## src/rtl/spi_reg_bridge.sv

```systemverilog
// spi_reg_bridge
//   Converts single register read/write requests into one SPI frame for a downstream
//   SPI master, then turns the returned frame into a register response. Only one
//   transaction is in flight at a time. If the downstream side never answers, the
//   bridge reports a timeout. It then drains the late reply so that the reply cannot be
//   mistaken for the answer to the next request.
//
// Ports
//   clk_i, rst_n_i        : clock, asynchronous active-low reset (sync deassert upstream)
//   req_*                 : register request channel (valid/ready, write, addr, wdata)
//   rsp_*                 : register response channel (valid/ready, rdata, err, timeout)
//   spi_wrdata_*          : outgoing SPI frame (valid/ready, length in bits, frame bits)
//   spi_rddata_*          : returned SPI frame (valid/ready, per-bit valid mask, bits)
//
// Frame layout (MSB first, right-aligned in spi_wrdata_o):
//   [FRAME_LEN-1] = 1 for read, [.. -: ADDR_WIDTH] = addr, [DATA_WIDTH-1:0] = wdata / 0
module spi_reg_bridge #(
  parameter int unsigned ADDR_WIDTH      = 6,
  parameter int unsigned DATA_WIDTH      = 8,
  parameter int unsigned MAX_DATA_LENGTH = 16,
  parameter int unsigned TIMEOUT_CYCLES  = 4096,
  localparam int unsigned LEN_WIDTH      = $clog2(MAX_DATA_LENGTH)
) (
  input  logic                       clk_i,
  input  logic                       rst_n_i,
  // register request
  input  logic                       req_valid_i,
  output logic                       req_ready_o,
  input  logic                       req_write_i,
  input  logic [ADDR_WIDTH-1:0]      req_addr_i,
  input  logic [DATA_WIDTH-1:0]      req_wdata_i,
  // register response
  output logic                       rsp_valid_o,
  input  logic                       rsp_ready_i,
  output logic [DATA_WIDTH-1:0]      rsp_rdata_o,
  output logic                       rsp_err_o,
  output logic                       rsp_timeout_o,
  // SPI frame out
  output logic                       spi_wrdata_valid_o,
  input  logic                       spi_wrdata_ready_i,
  output logic [LEN_WIDTH-1:0]       spi_wrdata_len_o,
  output logic [MAX_DATA_LENGTH-1:0] spi_wrdata_o,
  // SPI frame in
  input  logic                       spi_rddata_valid_i,
  output logic                       spi_rddata_ready_o,
  input  logic [MAX_DATA_LENGTH-1:0] spi_rddata_mask_i,
  input  logic [MAX_DATA_LENGTH-1:0] spi_rddata_i
);

  localparam int unsigned FRAME_LEN = 1 + ADDR_WIDTH + DATA_WIDTH;
  // A zero-width counter is not legal; with the timeout disabled the counter is unused.
  localparam int unsigned CNT_WIDTH = (TIMEOUT_CYCLES == 0) ? 1 : $clog2(TIMEOUT_CYCLES + 1);
  localparam logic [CNT_WIDTH-1:0] CNT_LAST =
      (TIMEOUT_CYCLES == 0) ? '0 : CNT_WIDTH'(TIMEOUT_CYCLES - 1);
  localparam logic [LEN_WIDTH-1:0] FRAME_LEN_VAL = LEN_WIDTH'(FRAME_LEN);

  if (FRAME_LEN > MAX_DATA_LENGTH - 1) begin : g_frame_too_long
    $error("spi_reg_bridge: 1+ADDR_WIDTH+DATA_WIDTH must be <= MAX_DATA_LENGTH-1");
  end

  typedef enum logic [2:0] {
    StIdle,
    StIssue,
    StWait,
    StResp,
    StDrain
  } state_e;

  state_e                  r_state;
  logic                    r_req_ready;
  // Read flag and zeroed-for-read data are captured directly, so the frame is a pure
  // wiring of registers and is all-zero while in reset.
  logic                    r_read;
  logic [ADDR_WIDTH-1:0]   r_addr;
  logic [DATA_WIDTH-1:0]   r_wdata;
  logic                    r_wr_valid;
  logic [LEN_WIDTH-1:0]    r_wr_len;
  logic                    r_rd_ready;
  logic [CNT_WIDTH-1:0]    r_cnt;
  logic                    r_rsp_valid;
  logic [DATA_WIDTH-1:0]   r_rsp_rdata;
  logic                    r_rsp_err;
  logic                    r_rsp_timeout;

  logic [MAX_DATA_LENGTH-1:0] w_frame;
  logic                       w_mask_err;
  logic                       w_timeout_hit;
  logic                       w_unused_bits;

  always_comb begin
    w_frame                              = '0;
    w_frame[FRAME_LEN-1]                 = r_read;
    w_frame[FRAME_LEN-2 -: ADDR_WIDTH]   = r_addr;
    w_frame[DATA_WIDTH-1:0]              = r_wdata;
  end

  // Any frame bit the SPI master could not clock back marks the response as bad.
  assign w_mask_err    = ~&spi_rddata_mask_i[FRAME_LEN-1:0];
  assign w_timeout_hit = (TIMEOUT_CYCLES != 0) && (r_cnt == CNT_LAST);

  // Bits beyond the frame / data field carry no meaning for this bridge.
  assign w_unused_bits = ^{spi_rddata_i[MAX_DATA_LENGTH-1:DATA_WIDTH],
                           spi_rddata_mask_i[MAX_DATA_LENGTH-1:FRAME_LEN]};

  always_ff @(posedge clk_i or negedge rst_n_i) begin
    if (!rst_n_i) begin
      r_state       <= StIdle;
      r_req_ready   <= 1'b0;
      r_read        <= 1'b0;
      r_addr        <= '0;
      r_wdata       <= '0;
      r_wr_valid    <= 1'b0;
      r_wr_len      <= '0;
      r_rd_ready    <= 1'b0;
      r_cnt         <= '0;
      r_rsp_valid   <= 1'b0;
      r_rsp_rdata   <= '0;
      r_rsp_err     <= 1'b0;
      r_rsp_timeout <= 1'b0;
    end else begin
      unique case (r_state)
        StIdle: begin
          // Ready is held low on the first cycle out of reset, so gate on the register.
          r_req_ready <= 1'b1;
          if (req_valid_i && r_req_ready) begin
            r_req_ready <= 1'b0;
            r_read      <= ~req_write_i;
            r_addr      <= req_addr_i;
            r_wdata     <= req_write_i ? req_wdata_i : '0;
            r_wr_len    <= FRAME_LEN_VAL;
            r_wr_valid  <= 1'b1;
            r_state     <= StIssue;
          end
        end

        StIssue: begin
          if (spi_wrdata_ready_i) begin
            r_wr_valid <= 1'b0;
            r_rd_ready <= 1'b1;
            r_cnt      <= '0;
            r_state    <= StWait;
          end
        end

        StWait: begin
          // Real data beats a timeout that lands on the same cycle.
          if (spi_rddata_valid_i) begin
            r_rd_ready    <= 1'b0;
            r_rsp_valid   <= 1'b1;
            r_rsp_rdata   <= r_read ? spi_rddata_i[DATA_WIDTH-1:0] : '0;
            r_rsp_err     <= w_mask_err;
            r_rsp_timeout <= 1'b0;
            r_state       <= StResp;
          end else if (w_timeout_hit) begin
            r_rd_ready    <= 1'b0;
            r_rsp_valid   <= 1'b1;
            r_rsp_rdata   <= '0;
            r_rsp_err     <= 1'b1;
            r_rsp_timeout <= 1'b1;
            r_state       <= StResp;
          end else if (r_cnt != '1) begin
            r_cnt <= r_cnt + CNT_WIDTH'(1);
          end
        end

        StResp: begin
          if (rsp_ready_i) begin
            r_rsp_valid   <= 1'b0;
            r_rsp_rdata   <= '0;
            r_rsp_err     <= 1'b0;
            r_rsp_timeout <= 1'b0;
            // After a timeout the SPI master still owes us a frame; swallow it first.
            if (r_rsp_timeout) begin
              r_rd_ready <= 1'b1;
              r_state    <= StDrain;
            end else begin
              r_req_ready <= 1'b1;
              r_state     <= StIdle;
            end
          end
        end

        StDrain: begin
          if (spi_rddata_valid_i) begin
            r_rd_ready  <= 1'b0;
            r_req_ready <= 1'b1;
            r_state     <= StIdle;
          end
        end

        default: begin
          r_req_ready <= 1'b0;
          r_wr_valid  <= 1'b0;
          r_rd_ready  <= 1'b0;
          r_rsp_valid <= 1'b0;
          r_state     <= StIdle;
        end
      endcase
    end
  end

  assign req_ready_o        = r_req_ready;
  assign rsp_valid_o        = r_rsp_valid;
  assign rsp_rdata_o        = r_rsp_rdata;
  assign rsp_err_o          = r_rsp_err;
  assign rsp_timeout_o      = r_rsp_timeout;
  assign spi_wrdata_valid_o = r_wr_valid;
  assign spi_wrdata_len_o   = r_wr_len;
  assign spi_wrdata_o       = w_frame;
  assign spi_rddata_ready_o = r_rd_ready;

endmodule

```

## config.mk

```make
export PLATFORM = ihp-sg13g2
export DESIGN_NAME = spi_reg_bridge
export DESIGN_NICKNAME = d
export VERILOG_FILES = /design/src/rtl/spi_reg_bridge.sv
export SDC_FILE = /design/constraint.sdc
export NUM_CORES = 1
export LEC_CHECK = 0
export ABC_AREA = 1
export BUFFER_PORTS_ARGS = -buffer_cell sg13g2_buf_2
export CAP_MARGIN = 20
export CORE_ASPECT_RATIO = 1.75
export CORE_MARGIN = 20
export CORE_UTILIZATION = 45
export CTS_CLUSTER_SIZE = 4
export DETAILED_ROUTE_END_ITERATION = 6
export PLACE_DENSITY = 0.84
export SETUP_SLACK_MARGIN = 0.5
export SYNTH_ARGS = -nofsm -noshare
export SYNTH_HDL_FRONTEND = slang
export SYNTH_SLANG_ARGS = --single-unit
```

## constraint.sdc

```tcl
create_clock -name clk_i -period 2.2 [get_ports clk_i]
set_input_delay 0 -clock clk_i [delete_from_list [all_inputs] [get_ports clk_i]]
set_output_delay 0 -clock clk_i [all_outputs]
set_load 0.1 [all_outputs]
```

## ihp-sg13g2_excerpts/config.mk

```make
# Excerpt of ihp-sg13g2/config.mk
# A value set with ?= is a default, which the design's own settings replace.
export DONT_USE_CELLS += \
sg13g2_lgcp_1 \
sg13g2_sighold \
sg13g2_slgcp_1 \
sg13g2_dfrbp_2
export CORE_MARGIN ?= 17.5
export PLACE_DENSITY ?= 0.65
export MIN_ROUTING_LAYER    ?= Metal2
export MAX_ROUTING_LAYER    ?= Metal5
```

## ihp-sg13g2_excerpts/tech.lef

```lef
# Excerpt of ihp-sg13g2/lef/sg13g2_tech.lef
LAYER Metal2
  TYPE ROUTING ;
  DIRECTION VERTICAL ;
  PITCH 0.48 ;
  WIDTH 0.20 ;
END Metal2
LAYER Metal3
  TYPE ROUTING ;
  DIRECTION HORIZONTAL ;
  PITCH 0.42 ;
  WIDTH 0.20 ;
END Metal3
LAYER Metal4
  TYPE ROUTING ;
  DIRECTION VERTICAL ;
  PITCH 0.48 ;
  WIDTH 0.20 ;
END Metal4
LAYER Metal5
  TYPE ROUTING ;
  DIRECTION HORIZONTAL ;
  PITCH 0.42 ;
  WIDTH 0.20 ;
END Metal5
# Excerpt of ihp-sg13g2/lef/sg13g2_stdcell.lef
SITE CoreSite
  CLASS CORE ;
  SIZE 0.48 BY 3.78 ;
END CoreSite
```

## ihp-sg13g2_excerpts/setRC.tcl

```tcl
# Excerpt of ihp-sg13g2/setRC.tcl
# Resistance in kohm and capacitance in pF, per um of wire. Final timing uses extracted values instead.
set_layer_rc -layer Metal2 -resistance 2.53519E-03 -capacitance 1.69121E-04
set_layer_rc -layer Metal3 -resistance 1.54329E-03 -capacitance 1.82832E-04
set_layer_rc -layer Metal4 -resistance 6.31424E-04 -capacitance 1.66454E-04
set_layer_rc -layer Metal5 -resistance 6.84051E-04 -capacitance 8.57431E-05
set_wire_rc -signal -resistance 2.07259E-03 -capacitance 1.73072E-04
set_wire_rc -clock -resistance 2.48603E-03 -capacitance 1.44812E-04
```

## ihp-sg13g2_excerpts/cells.lib

```liberty
/* Excerpt of the cell library that the flow read, with its values unchanged. It holds, for a
   selection of cell families, the type with the most instances after synthesis (run 1). Some cells
   of the worst setup path after layout (run 1) are included. Some of that path's arcs have their
   delay table, in full. Further tables are examples, with their first few index points only.
   Everything else is left out. */
/* ihp-sg13g2/lib/sg13g2_stdcell_typ_1p20V_25C.lib */
library (sg13g2_stdcell_typ_1p20V_25C) {
  delay_model : table_lookup;
  capacitive_load_unit (1,pf);
  leakage_power_unit : "1pW";
  time_unit : "1ns";
  voltage_unit : "1V";
  input_threshold_pct_fall : 50;
  input_threshold_pct_rise : 50;
  nom_temperature : 25;
  nom_voltage : 1.2;
  output_threshold_pct_fall : 50;
  output_threshold_pct_rise : 50;
  slew_lower_threshold_pct_fall : 20;
  slew_lower_threshold_pct_rise : 20;
  slew_upper_threshold_pct_fall : 80;
  slew_upper_threshold_pct_rise : 80;
  operating_conditions (sg13g2_stdcell_typ_1p20V_25C) {
    process : 1;
    temperature : 25;
    voltage : 1.2;
  }
  power_lut_template (POWER_7x7ds1) {
    variable_1 : input_transition_time;
    variable_2 : total_output_net_capacitance;
  }
  lu_table_template (TIMING_DELAY_7x7ds1) {
    variable_1 : input_net_transition;
    variable_2 : total_output_net_capacitance;
  }
  power_lut_template (passive_POWER_7x1ds1) {
    variable_1 : input_transition_time;
  }
  cell (sg13g2_dfrbpq_1) {
    area : 48.9888;
    cell_leakage_power : 510.516;
    pin (Q) {
      direction : "output";
      function : "IQ";
      max_capacitance : 0.3;
    }
    pin (CLK) {
      direction : "input";
      capacitance : 0.00276968;
      internal_power () {
        rise_power (passive_POWER_7x1ds1) {
          index_1 ("0.0186, 0.0966, 0.174");
          values ( \
            "0.0110468, 0.0106605, 0.0106869" \
          );
        }
      }
    }
    pin (D) {
      direction : "input";
      capacitance : 0.00141962;
    }
    pin (RESET_B) {
      direction : "input";
      capacitance : 0.00508666;
    }
    ff (IQ,IQN) {
      clear : "RESET_B'";
      clocked_on : "CLK";
      next_state : "D";
    }
  }
  cell (sg13g2_inv_1) {
    area : 5.4432;
    cell_leakage_power : 63.0032;
    pin (Y) {
      direction : "output";
      function : "!(A)";
      max_capacitance : 0.3;
    }
    pin (A) {
      direction : "input";
      capacitance : 0.00286745;
    }
  }
  cell (sg13g2_nand2_1) {
    area : 7.2576;
    cell_leakage_power : 81.2456;
    pin (Y) {
      direction : "output";
      function : "!(A*B)";
      max_capacitance : 0.3;
      internal_power () {
        related_pin : "B";
        rise_power (POWER_7x7ds1) {
          index_1 ("0.0186, 0.0966");
          index_2 ("0.001, 0.0234");
          values ( \
            "0.00191815, 0.00206323", \
            "0.00176814, 0.00192937" \
          );
        }
      }
    }
    pin (A) {
      direction : "input";
      capacitance : 0.00288593;
    }
    pin (B) {
      direction : "input";
      capacitance : 0.00297812;
    }
  }
  cell (sg13g2_nand2_2) {
    area : 10.8864;
    pin (Y) {
      direction : "output";
      function : "!(A*B)";
      max_capacitance : 0.6;
      timing () {
        related_pin : "A";
        timing_sense : negative_unate;
        timing_type : combinational;
        cell_fall (TIMING_DELAY_7x7ds1) {
          index_1 ("0.0186, 0.0966, 0.174, 0.3294, 0.6408, 1.263, 2.5074");
          index_2 ("0.001, 0.0468, 0.078, 0.1296, 0.216, 0.36, 0.6");
          values ( \
            "0.027759, 0.128487, 0.194985, 0.3049, 0.488909, 0.795165, 1.30555", \
            "0.0486642, 0.169885, 0.237191, 0.347275, 0.531201, 0.837848, 1.34838", \
            "0.0604594, 0.205843, 0.277278, 0.388975, 0.572965, 0.879277, 1.39052", \
            "0.0763355, 0.262417, 0.345925, 0.467489, 0.655471, 0.962134, 1.4726", \
            "0.099341, 0.346731, 0.452737, 0.598365, 0.809961, 1.12933, 1.64114", \
            "0.131764, 0.467953, 0.607116, 0.796369, 1.05556, 1.42464, 1.97195", \
            "0.178595, 0.631576, 0.82412, 1.07624, 1.41814, 1.88283, 2.53313" \
          );
        }
      }
    }
    pin (A) {
      direction : "input";
      capacitance : 0.00559162;
    }
    pin (B) {
      direction : "input";
      capacitance : 0.00571313;
    }
  }
  cell (sg13g2_nor2_2) {
    area : 10.8864;
    pin (Y) {
      direction : "output";
      function : "!(A+B)";
      max_capacitance : 0.3;
      timing () {
        related_pin : "A";
        timing_sense : negative_unate;
        timing_type : combinational;
        cell_rise (TIMING_DELAY_7x7ds1) {
          index_1 ("0.0186, 0.0966, 0.174, 0.3294, 0.6408, 1.263, 2.5074");
          index_2 ("0.001, 0.0234, 0.039, 0.0648, 0.108, 0.18, 0.3");
          values ( \
            "0.0393946, 0.106203, 0.15156, 0.226241, 0.351065, 0.55913, 0.905332", \
            "0.0627281, 0.136898, 0.183051, 0.258155, 0.383367, 0.591488, 0.938075", \
            "0.0745904, 0.16073, 0.209575, 0.286174, 0.411712, 0.620061, 0.966714", \
            "0.0886413, 0.198483, 0.254663, 0.338018, 0.468399, 0.678387, 1.02547", \
            "0.103554, 0.253653, 0.325128, 0.424193, 0.570256, 0.792368, 1.14477", \
            "0.12346, 0.326083, 0.422011, 0.551189, 0.728166, 0.984079, 1.36435", \
            "0.151259, 0.4223, 0.551574, 0.725507, 0.961217, 1.27751, 1.72753" \
          );
        }
      }
    }
    pin (A) {
      direction : "input";
      capacitance : 0.00580332;
    }
    pin (B) {
      direction : "input";
      capacitance : 0.00560432;
    }
  }
  cell (sg13g2_o21ai_1) {
    area : 9.072;
    cell_leakage_power : 126.64;
    pin (Y) {
      direction : "output";
      function : "!((A1+A2)*B1)";
      max_capacitance : 0.3;
      timing () {
        related_pin : "A2";
        timing_sense : negative_unate;
        timing_type : combinational;
        cell_rise (TIMING_DELAY_7x7ds1) {
          index_1 ("0.0186, 0.0966, 0.174, 0.3294, 0.6408, 1.263, 2.5074");
          index_2 ("0.001, 0.0234, 0.039, 0.0648, 0.108, 0.18, 0.3");
          values ( \
            "0.0584838, 0.216364, 0.323736, 0.501108, 0.797254, 1.29094, 2.11355", \
            "0.0878974, 0.251992, 0.359716, 0.537206, 0.834034, 1.32767, 2.1505", \
            "0.108542, 0.286795, 0.394957, 0.572486, 0.869307, 1.3633, 2.186", \
            "0.138326, 0.351492, 0.466028, 0.646014, 0.942668, 1.43697, 2.25916", \
            "0.182284, 0.454787, 0.590403, 0.787454, 1.09313, 1.58775, 2.4096", \
            "0.246029, 0.602823, 0.773941, 1.01491, 1.36082, 1.8818, 2.7062", \
            "0.341258, 0.812032, 1.03885, 1.34698, 1.78162, 2.39048, 3.28783" \
          );
        }
      }
    }
    pin (A1) {
      direction : "input";
      capacitance : 0.00337155;
    }
    pin (A2) {
      direction : "input";
      capacitance : 0.0033406;
    }
    pin (B1) {
      direction : "input";
      capacitance : 0.00320963;
    }
  }
}
```

Use of the excerpt's cells after synthesis (run 1)
- instances and area (library cell ; count ; area (sq um)):
    nand2_1 ; 51 ; 370.1
    dfrbpq_1 ; 46 ; 2253.5
    inv_1 ; 34 ; 185.1
    o21ai_1 ; 25 ; 226.8
    nand2_2 ; 6 ; 65.3
    nor2_2 ; 6 ; 65.3
    types not in the excerpt (20) ; 91 ; 918.1
    all cells ; 259 ; 4084.2

Cell delays on the worst setup path of the routed design (run 1)
With extracted wires. A load is pins plus wire; the timer also models wire resistance, so a delay can differ from the table's value at that load.
- kind: register to register
- clock arrival at the launching flip-flop: 0.2301 ns
- arc by arc (library cell ; arc ; edges ; wire delay to the input (ns) ; input transition (ns) ; load capacitance (pF) ; arc delay (ns) ; output arrival (ns)):
    dfrbpq_1 ; CLK->Q ; rise->fall ; 0.0000 ; 0.0468 ; 0.0186 ; 0.2108 ; 0.4409
    nor2_2 ; A->Y ; fall->rise ; 0.0001 ; 0.0648 ; 0.0150 ; 0.0976 ; 0.5386
    nand2_1 ; A->Y ; rise->fall ; 0.0001 ; 0.0829 ; 0.0138 ; 0.1111 ; 0.6498
    nor2_1 ; B->Y ; fall->rise ; 0.0002 ; 0.0961 ; 0.0301 ; 0.2412 ; 0.8913
    buf_1 ; A->X ; rise->rise ; 0.0004 ; 0.2591 ; 0.0405 ; 0.2354 ; 1.1271
    nand2_2 ; A->Y ; rise->fall ; 0.0007 ; 0.1707 ; 0.0474 ; 0.2049 ; 1.3327
    o21ai_1 ; A2->Y ; fall->rise ; 0.0015 ; 0.1661 ; 0.0106 ; 0.1822 ; 1.5163
- data arrival time: 1.5165 ns
- required time: 2.2807 ns
- slack: 0.7641 ns

==> impl_metrics.csv, run 1 <==
group,metric,value,unit
synthesis,syn_area_per_cell,15.8,um2
synthesis,synth_comb_area_leader,"simple AND/OR/NAND/NOR gates",
critical_path,cp.arrival,1520,ps
synthesis,synth.net_count,312,
power,power_density,729,mW/mm2
clock_network,insertion_delay,230,ps
hold_path,min_path_type,"in2reg",
floorplanning,rows,32,
timing,report.final.slew_viol_count,0,
finish,fin_nets,425,
floorplanning,initial_core_util,47.2,%
synthesis,yosysUniqueCellTypes,26,
placement,dpl_worst_slack,861,ps
routing,dr_wl_metal4,881,um
critical_path,startpoint,"r_state[2]",
critical_path,cpPeakStageDelay,240,ps
power,max-vdd-ir-drop,14.0,mV
critical_path,crit_type,"reg2reg",
timing,fin_crit_sh,65.3,%
placement,io_buffers,76,
timing,drv_fanout,0,
floorplanning,well_tap_count,0,
critical_path,end_kind,"register",
finish,layout_common_cells,"76 x buf_2, 51 x nand2_1, 46 x dfrbpq_1",
timing,post-route-min-period,1440,ps
critical_path,cp.required,2280,ps
critical_path,reg2reg_depth,6,
clock_network,numCtsBuffers,9,
routing,ant_nets,0,
floorplanning,die_w,112,um
grt,grt_first_pass_wirelength,15600,um
clock_network,cts.path.max_buffers,2,
critical_path,timing.rr.end,"r_wdata[0]",
routing,first_iter_violations,169,
critical_path,path_max_fanout,8,
grt,grt-ovfl-total,0,
synthesis,syn_area,0.00408,mm2
critical_path,slowest_stage,"nor2_1",
placement,globalplace.congestion,0.614,
clock_network,clock_sinks,46,
timing,fin_ws,764,ps
routing,avgViaCountPerCell,6.10,
routing,wl_metal2,5380,um
clock_network,cts_tree,"done",
floorplanning,die_y,166,um
floorplanning,ioPinCount,87,
power,cellLeakagePower,251,nW
grt,antenna_found_initial,0,
timing,finClkSkew,6.43,ps
synthesis,muxShareOfSynthArea,2.67,%
run_status,run_status,"finished clean",
timing,setup_viol,0,
synthesis,ys_warn_count,1,
floorplanning,dieArea,0.0186,mm2
routing,routed_wl,10100,um
finish,syn_to_final_growth,29.6,%
flow_run,maxCapViolations,0,
routing,first_pass_iters,4,
finish,final_common_cell,"buf_2",
clock_network,path_clk_slew,50,ps
finish,diodes,0,
critical_path,rr_startpoint,"r_state[2]",
synthesis,synth_compound_area_share,8.31,%
synthesis,yosys.area_share.simple,26.5,%
routing,wire_per_inst,27.1,um
clock_network,cts-resized-gates,0,
timing,fin_tns_setup,0,ps
finish,drive_above_1_share,27.4,%
timing,max_slew_margin,89.7,%
floorplanning,core_area,0.00865,mm2
routing,drc_errors,0,
clock_network,htreeDepth,3,
synthesis,syn_inst,259,
timing,clock.fmax,696,MHz
critical_path,crit_path_end,"r_wdata[0]",
critical_path,worstPathCellList,"nor2_2 > nand2_1 > nor2_1 > buf_1 > nand2_2 > o21ai_1",
routing,dr_total_vias,2269,
critical_path,r2r_setup_slack,760,ps
synthesis,ys_seq_area_share,55.2,%
routing,dr_wl_metal3,3810,um
grt,grt_max_degree,9,
grt,grt.total_usage,7.78,%
clock_network,cts_root_buf,"buf_4",
critical_path,cp-start-kind,"register",
synthesis,synth-seq-cells,46,
placement,dpl.hpwl,6910,um
synthesis,synth_xor_area_share,0,%
grt,grt_pass1_vias,2179,
timing,rsz0062_at_grt,"false",
timing,hold_viol,0,
timing,worst_pin_slew,259,ps
-- repair_timing --
action	in CTS	in global routing
endpoints found under the hold margin	25	0
hold buffers	24	0
setup buffers	0	0
-- sequential cells by signal, indices dropped and copies added (netlist names) --
name,cells
rsp_err_o,1
rsp_rdata_o,8
spi_wrdata_len_o,1
req_ready_o,1
spi_rddata_ready_o,1
rsp_timeout_o,1
spi_wrdata_valid_o,1
r_state,3
r_read,1
rsp_valid_o,1
r_cnt,13
r_addr,6
r_wdata,8
-- cell families after synthesis --
logic type             Yosys count
DFF                             46
AOI/OAI and AO/OA               37
other                            1
and+or+nand+nor                124
buffers and inverters           45
muxes                            6
-- worst max-delay path: cells and delay by family, from the launching register on --
family | cells | cell delay (ps)
simple gates | 4 | 650
flops | 1 | 210
buf+inv | 1 | 240
compound gates | 1 | 180
-- routing by layer --
layer / track usage (%) / part of all wire, %
Metal5: 0 / 0
Metal4: 0.684 / 8.7
Metal3: 10.1 / 38
Metal2: 21.8 / 53
-- per-stage QoR --
stage                     cell area, um2  power [mW]  hold WS [ps]  std cells  util (%)
after detailed placement            4760        3.46           151        337      55.0
after global routing                5290        4.01          29.1        372      61.2
final                               5290        3.86          44.4        372      61.2
after global placement              4760        3.42           146        337      55.0
after floorplan                     4080        3.09          72.2        259         -
after CTS                           5290        3.82          30.0        372      61.2
-- worst min path at each step --
stage / to / depth (start not counted) / startpoint
2_1_floorplan: r_read / 1 / req_write_i
3_3_place_gp: r_read / 2 / req_write_i
3_5_place_dp: r_read / 2 / req_write_i
4_1_cts: rsp_timeout_o / 4 / spi_rddata_valid_i
5_1_grt: rsp_timeout_o / 4 / spi_rddata_valid_i
6_report: rsp_timeout_o / 4 / spi_rddata_valid_i
-- where the power goes --
part           switching [mW]  internal, mW
Clock                   0.187         0.153
Combinational            1.42         0.403
Sequential              0.136          1.56
-- synthesized netlist by cell type (all sizes together) --
cell type	instances	share of area, %
inv	35	4.7
a21o	1	0.31
buf	10	2.4
nand3b	2	0.62
tielo	1	0.18
dfrbpq	46	55
nand2	57	11
and3	1	0.31
a21oi	11	2.4
nor4	1	0.27
nor2b	3	0.67
mux2	6	2.7
nor3	6	1.7
nand2b	5	1.4
nand3	18	4.0
o21ai	25	5.6
nand4	10	2.7
nor2	21	4.3
-- final cells by class --
cell class                 instances  area (um2)
tie                                1        7.26
inverter                          35         192
clock inverter                     2        10.9
timing repair buffer             112        1170
sequential                        46        2250
multi-input combinational        167        1530
clock buffer                       9         131
fill                             417        3360
Note: power is estimated with default switching activity, not from simulation.
==> inputs of run 2 (changes only) <==
--- a/config.mk
+++ b/config.mk
@@ -13,7 +13,7 @@
 export CORE_UTILIZATION = 45
 export CTS_CLUSTER_SIZE = 4
 export DETAILED_ROUTE_END_ITERATION = 6
-export PLACE_DENSITY = 0.84
+export PLACE_DENSITY = 0.87
 export SETUP_SLACK_MARGIN = 0.5
 export SYNTH_ARGS = -nofsm -noshare
 export SYNTH_HDL_FRONTEND = slang
==> constraint.sdc (replaced) <==
create_clock -name clk_i -period 1.25 [get_ports clk_i]
set_input_delay 0 -clock clk_i [delete_from_list [all_inputs] [get_ports clk_i]]
set_output_delay 0 -clock clk_i [all_outputs]
set_load 0.1 [all_outputs]
==> run 2 against run 1 <==
Via count rose by 5.9%; utilization up 11 points; power up 96%; critical path type unchanged.
==> impl_metrics.csv, run 2 (same netlist as run 1, synthesis figures left out) <==
group,metric,value,unit
power,total_power,7.55,mW
clock_network,cts.path.max_buffers,2,
routing,first_iter_violations,162,
finish,design_area,0.00628,mm2
placement,globalplace.congestion,0.601,
timing,max_slew_margin,91.0,%
timing,drv_fanout,0,
critical_path,slowest_stage,"dfrbpq_2",
timing,hold_viol,0,
critical_path,cp.required,1350,ps
critical_path,startpoint,"r_cnt[1]",
power,max-vdd-ir-drop,15.5,mV
finish,layout_common_cells,"81 x buf_2, 56 x buf_1, 35 x nand2_1",
timing,post-route-min-period,1200,ps
critical_path,timing.rr.end,"r_cnt[1]",
finish,fin_nets,490,
critical_path,cp.depth,9,
routing,dr_total_vias,2404,
grt,grt-ovfl-total,0,
placement,dpl_worst_slack,96.7,ps
flow_run,maxCapViolations,0,
floorplanning,well_tap_count,0,
critical_path,r2r_setup_slack,50,ps
timing,fin_ws,48.1,ps
floorplanning,dieArea,0.0186,mm2
power,cellLeakagePower,206,nW
power,power_density,1200,mW/mm2
timing,rsz0062_at_grt,"true",
grt,grt.total_usage,7.61,%
clock_network,path_clk_slew,50,ps
routing,ant_nets,0,
placement,io_buffers,76,
critical_path,crit_type,"reg2reg",
placement,postPlaceCellArea,0.00494,mm2
hold_path,min_path_type,"in2async",
finish,syn_to_final_growth,53.7,%
grt,grt_first_pass_wirelength,15300,um
critical_path,rr_startpoint,"r_cnt[1]",
timing,report.final.slew_viol_count,0,
routing,routed_wl,11000,um
routing,drc_errors,0,
critical_path,end_kind,"register",
timing,fin_crit_sh,96.2,%
clock_network,cts_root_buf,"buf_4",
critical_path,cp.arrival,1310,ps
timing,worst_pin_slew,226,ps
critical_path,worstPathCellList,"nand2_2 > nor3_2 > nand3_1 > nand2_2 > buf_1 > buf_1 > buf_2 > o21ai_1 > nor2_1",
finish,regMostFlops,"r_cnt",
clock_network,numCtsBuffers,9,
run_status,run_status,"finished clean",
floorplanning,die_y,166,um
critical_path,reg2reg_depth,9,
floorplanning,ioPinCount,87,
timing,clock.fmax,832,MHz
finish,largest_register_ffs,13,
critical_path,path_buf_inv,3,
clock_network,clock_sinks,46,
clock_network,htreeDepth,3,
floorplanning,die_w,112,um
critical_path,cp-start-kind,"register",
timing,setup_viol,0,
critical_path,path_delay_family,"simple AND/OR/NAND/NOR gates",
finish,final_common_cell,"buf_2",
clock_network,cts_tree,"done",
critical_path,path_max_fanout,3,
floorplanning,core_area,0.00865,mm2
floorplanning,initial_core_util,47.2,%
grt,grt_pass1_vias,2319,
grt,antenna_found_initial,0,
finish,diodes,0,
timing,fin_tns_setup,0,ps
placement,dpl.hpwl,7000,um
routing,first_pass_iters,4,
floorplanning,rows,32,
finish,n_fill_cell,365,
finish,drive_above_1_share,41.6,%
critical_path,cpPeakStageDelay,200,ps
routing,wire_per_inst,25.0,um
critical_path,crit_path_end,"r_cnt[1]",
timing,finClkSkew,11.7,ps
grt,grt_max_degree,9,
clock_network,insertion_delay,240,ps
routing,avgViaCountPerCell,5.49,
==> run 2: cell count changes in the layout (fill, tap and decap cells not counted), moves of 12 or more <==
cell      previous run  this run
dfrbpq_1            46        34
buf_1               12        56
buf_8                0        13
nand2_2              6        22
nand2_1             51        35
dfrbpq_2             0        12
==> run 2: repair_timing <==
action	in CTS	in global routing
pin swaps	29	27
gates resized for setup	28	37
endpoints found under the setup margin	46	46
hold buffers	24	0
hold endpoints to repair	27	0
setup buffers	37	21
==> run 2: metrics by stage <==
| stage | cells | util [%] | hold WS [ps] |
|---|---|---|---|
| final | 438 | 72.6 | 63.4 |
| after global routing | 438 | 72.6 | 58.9 |
| after CTS | 417 | 68.4 | 51.8 |
| after detailed placement | 344 | 57.1 | 155 |
| after global placement | 344 | 57.1 | 147 |
| after floorplan | 259 | - | 71.4 |
==> run 2: cell type report <==
| class | count | area (um2) | share of cell area [%] |
|---|---|---|---|
| clock inverter | 2 | 10.9 | 0.173 |
| timing repair buffer | 177 | 1920 | 30.6 |
| inverter | 35 | 232 | 3.70 |
| tie | 1 | 7.26 | 0.116 |
| multi-input combinational | 167 | 1690 | 27.0 |
| clock buffer | 10 | 138 | 2.20 |
| sequential | 46 | 2280 | 36.2 |
==> run 2: report_power, final <==
group          switching (mW)  internal [mW]  total [mW]
combinational            2.73           1.22        3.95
sequential              0.223           2.78        3.00
clock                   0.323          0.278       0.602
==> run 2: per-layer routing <==
| metal | GRT usage [%] | routed length, um |
|---|---|---|
| Metal5 | 0 | 0 |
| Metal4 | 0.481 | 747 |
| Metal3 | 10.0 | 3940 |
| Metal2 | 21.3 | 6280 |
==> run 2: how the worst min path moves through the flow <==
stage / from / to / slack (ps) / depth (start not counted)
global route: rst_n_i / r_state[0] / 60 / 2
finish: rst_n_i / r_state[0] / 60 / 2
global placement: req_write_i / r_read / 150 / 2
floorplan: req_write_i / r_read / 70 / 1
CTS: spi_rddata_valid_i / rsp_timeout_o / 50 / 4
detailed placement: req_write_i / r_read / 150 / 2
==> run 2: worst register-to-register path: cells and delay by family (launching register included) <==
kind                   cells  stage delay [ps]
flip-flops                 1              200
AND/OR/NAND/NOR            5              540
buffers and inverters      3              270
AO/OA/AOI/OAI              1               80
==> inputs of run 3 (changes only) <==
--- a/config.mk
+++ b/config.mk
@@ -6,14 +6,15 @@
 export NUM_CORES = 1
 export LEC_CHECK = 0
 export ABC_AREA = 1
+export ABC_CLOCK_PERIOD_IN_PS = 1250
 export BUFFER_PORTS_ARGS = -buffer_cell sg13g2_buf_2
 export CAP_MARGIN = 20
 export CORE_ASPECT_RATIO = 1.75
 export CORE_MARGIN = 20
-export CORE_UTILIZATION = 45
+export CORE_UTILIZATION = 46
 export CTS_CLUSTER_SIZE = 4
 export DETAILED_ROUTE_END_ITERATION = 6
-export PLACE_DENSITY = 0.87
+export PLACE_DENSITY = 0.89
 export SETUP_SLACK_MARGIN = 0.5
 export SYNTH_ARGS = -nofsm -noshare
 export SYNTH_HDL_FRONTEND = slang
==> run 3 against run 2 <==
Global-route usage grew 0.48 points; sequential share of layout area grew 0.66 points; non-clock buffer count shrank 14; critical path depth grew 1; highest routed layer unchanged; first-iteration DRC count shrank 19%; clock power grew 8.5%; design area shrank 1.8%; wire length shrank 1.9%.
==> impl_metrics.csv, run 3 (same netlist as run 1, synthesis figures left out) <==
group,metric,value,unit
timing,whs,54.6,ps
grt,grt_first_pass_wirelength,15600,um
routing,drc_errors,0,
finish,drive_above_1_share,41.4,%
clock_network,cts_root_buf,"buf_4",
grt,grt_max_degree,9,
power,p_clk_share,8.7,%
floorplanning,initial_core_util,47.5,%
finish,n_fill_cell,373,
timing,rsz0062_at_grt,"true",
run_status,run_status,"finished clean",
finish,final_common_cell,"buf_2",
routing,ant_nets,0,
placement,io_buffers,76,
clock_network,cts_tree,"done",
finish,syn_to_final_growth,51.0,%
grt,grt.total_usage,8.09,%
routing,dr_total_vias,2450,
placement,globalplace.congestion,0.591,
clock_network,numCtsBuffers,9,
floorplanning,die_w,111,um
critical_path,crit_path_frequent_cell,"nand2_2",
timing,max_slew_margin,90.6,%
finish,regMostFlops,"r_cnt",
power,p_switching,3.26,mW
finish,layout_common_cells,"85 x buf_2, 46 x buf_1, 40 x nand2_1",
power,cellLeakagePower,205,nW
critical_path,end_kind,"register",
floorplanning,core_area,0.00859,mm2
critical_path,path_delay_family,"simple AND/OR/NAND/NOR gates",
timing,post-route-min-period,1180,ps
flow_run,maxCapViolations,0,
power,p_seq_share,39.9,%
critical_path,worstPathCellList,"inv_1 > nor3_2 > nand3_1 > nand2_2 > nand2_2 > buf_8 > buf_16 > buf_1 > a21oi_2 > nor3_1",
clock_network,cts.path.max_buffers,2,
clock_network,htreeDepth,3,
timing,worst_pin_slew,236,ps
timing,clock.fmax,849,MHz
critical_path,slowest_stage,"dfrbpq_1",
routing,first_pass_iters,4,
timing,report.final.slew_viol_count,0,
timing,finClkSkew,5.71,ps
timing,fin_tns_setup,0,ps
timing,drv_fanout,0,
grt,grt-ovfl-total,0,
critical_path,cp-start-kind,"register",
power,internal-power,4.28,mW
floorplanning,dieArea,0.0183,mm2
timing,hold_viol,0,
power,max-vdd-ir-drop,12.8,mV
placement,dpl_worst_slack,-57.6,ps
clock_network,clock_sinks,46,
critical_path,path_max_fanout,8,
critical_path,cp.required,1370,ps
placement,dpl.hpwl,7150,um
clock_network,path_clk_slew,50,ps
grt,grt_pass1_vias,2268,
power,switching_share,43.2,%
floorplanning,rows,32,
finish,fin_nets,476,
routing,first_iter_violations,131,
routing,avgViaCountPerCell,5.72,
critical_path,cpPeakStageDelay,190,ps
floorplanning,well_tap_count,0,
timing,fin_crit_sh,94.3,%
floorplanning,die_y,165,um
timing,setup_viol,0,
finish,largest_register_ffs,13,
clock_network,insertion_delay,230,ps
power,power_density,1220,mW/mm2
routing,wire_per_inst,25.1,um
routing,routed_wl,10800,um
finish,diodes,0,
timing,fin_ws,71.7,ps
power,total_power,7.54,mW
floorplanning,ioPinCount,87,
hold_path,min_path_type,"in2reg",
critical_path,crit_type,"reg2reg",
critical_path,path_buf_inv,4,
power,pwr-share-comb,51.5,%
grt,antenna_found_initial,0,
critical_path,cp.arrival,1300,ps
==> run 3: area by class of cell <==
| cell class | count | area (um2) | area share [%] |
|---|---|---|---|
| Clock buffer | 14 | 167 | 2.71 |
| Clock inverter | 2 | 10.9 | 0.177 |
| Sequential cell | 46 | 2280 | 36.9 |
| Timing Repair Buffer | 163 | 1810 | 29.4 |
| Tie cell | 1 | 7.26 | 0.118 |
| Multi-Input combinational cell | 167 | 1670 | 27.1 |
| Inverter | 35 | 223 | 3.62 |
==> run 3: per-layer routing <==
layer | global-route usage [%] | wire, um | vias to the layer above | part of all wire, %
Metal1 | - | - | 1218 | -
Metal4 | 0.405 | 824 | 0 | 7.7
Metal5 | 0 | 0 | - | 0
Metal3 | 9.67 | 3700 | 118 | 34
Metal2 | 24.5 | 6230 | 1114 | 58
==> run 3: worst reg2reg max path, stage delays in order, from the launching register on <==
cell and delay [ps]:
dfrbpq_1 190, inv_1 80, nor3_2 130, nand3_1 170
nand2_2 70, nand2_2 90, buf_8 100, buf_16 70
buf_1 70, a21oi_2 60, nor3_1 40
==> run 3: final timing paths <==
| kind | from | to | slack, ps | depth (start not counted) |
|---|---|---|---|---|
| min reg2reg | r_cnt[8] | r_cnt[8] | 290 | 2 |
| min | spi_rddata_valid_i | rsp_timeout_o | 50 | 4 |
| max reg2reg | r_cnt[6] | r_cnt[8] | 70 | 10 |
| max | r_cnt[6] | r_cnt[8] | 70 | 10 |
| min in group asynchronous | rst_n_i | spi_wrdata_len_o[0] | 90 | 2 |
| max in group asynchronous | rst_n_i | r_addr[5] | 780 | 2 |
==> run 3: timing repair <==
item,CTS,global route
pin swaps,31,20
resized for setup,39,22
hold buffers,24,0
endpoints found under the hold margin,28,0
setup endpoints to repair,46,46
setup buffers,29,12
==> run 3: power by group through the flow <==
stage                     Sequential [mW]  Combinational [mW]  Clock [mW]
final                                3.01                3.88       0.653
after global routing                 3.04                4.08       0.722
after CTS                            2.99                3.68       0.660
after detailed placement             3.02                3.22           0
after global placement               3.00                3.16           0
after floorplan                      4.39                1.14           0
==> run 3: metrics by stage <==
stage	util, %	area, um2	instances
final	71.7	6170	428
after global routing	71.7	6170	428
after CTS	69.2	5950	416
after detailed placement	57.6	4950	347
after global placement	57.5	4940	346
after floorplan	-	4180	259
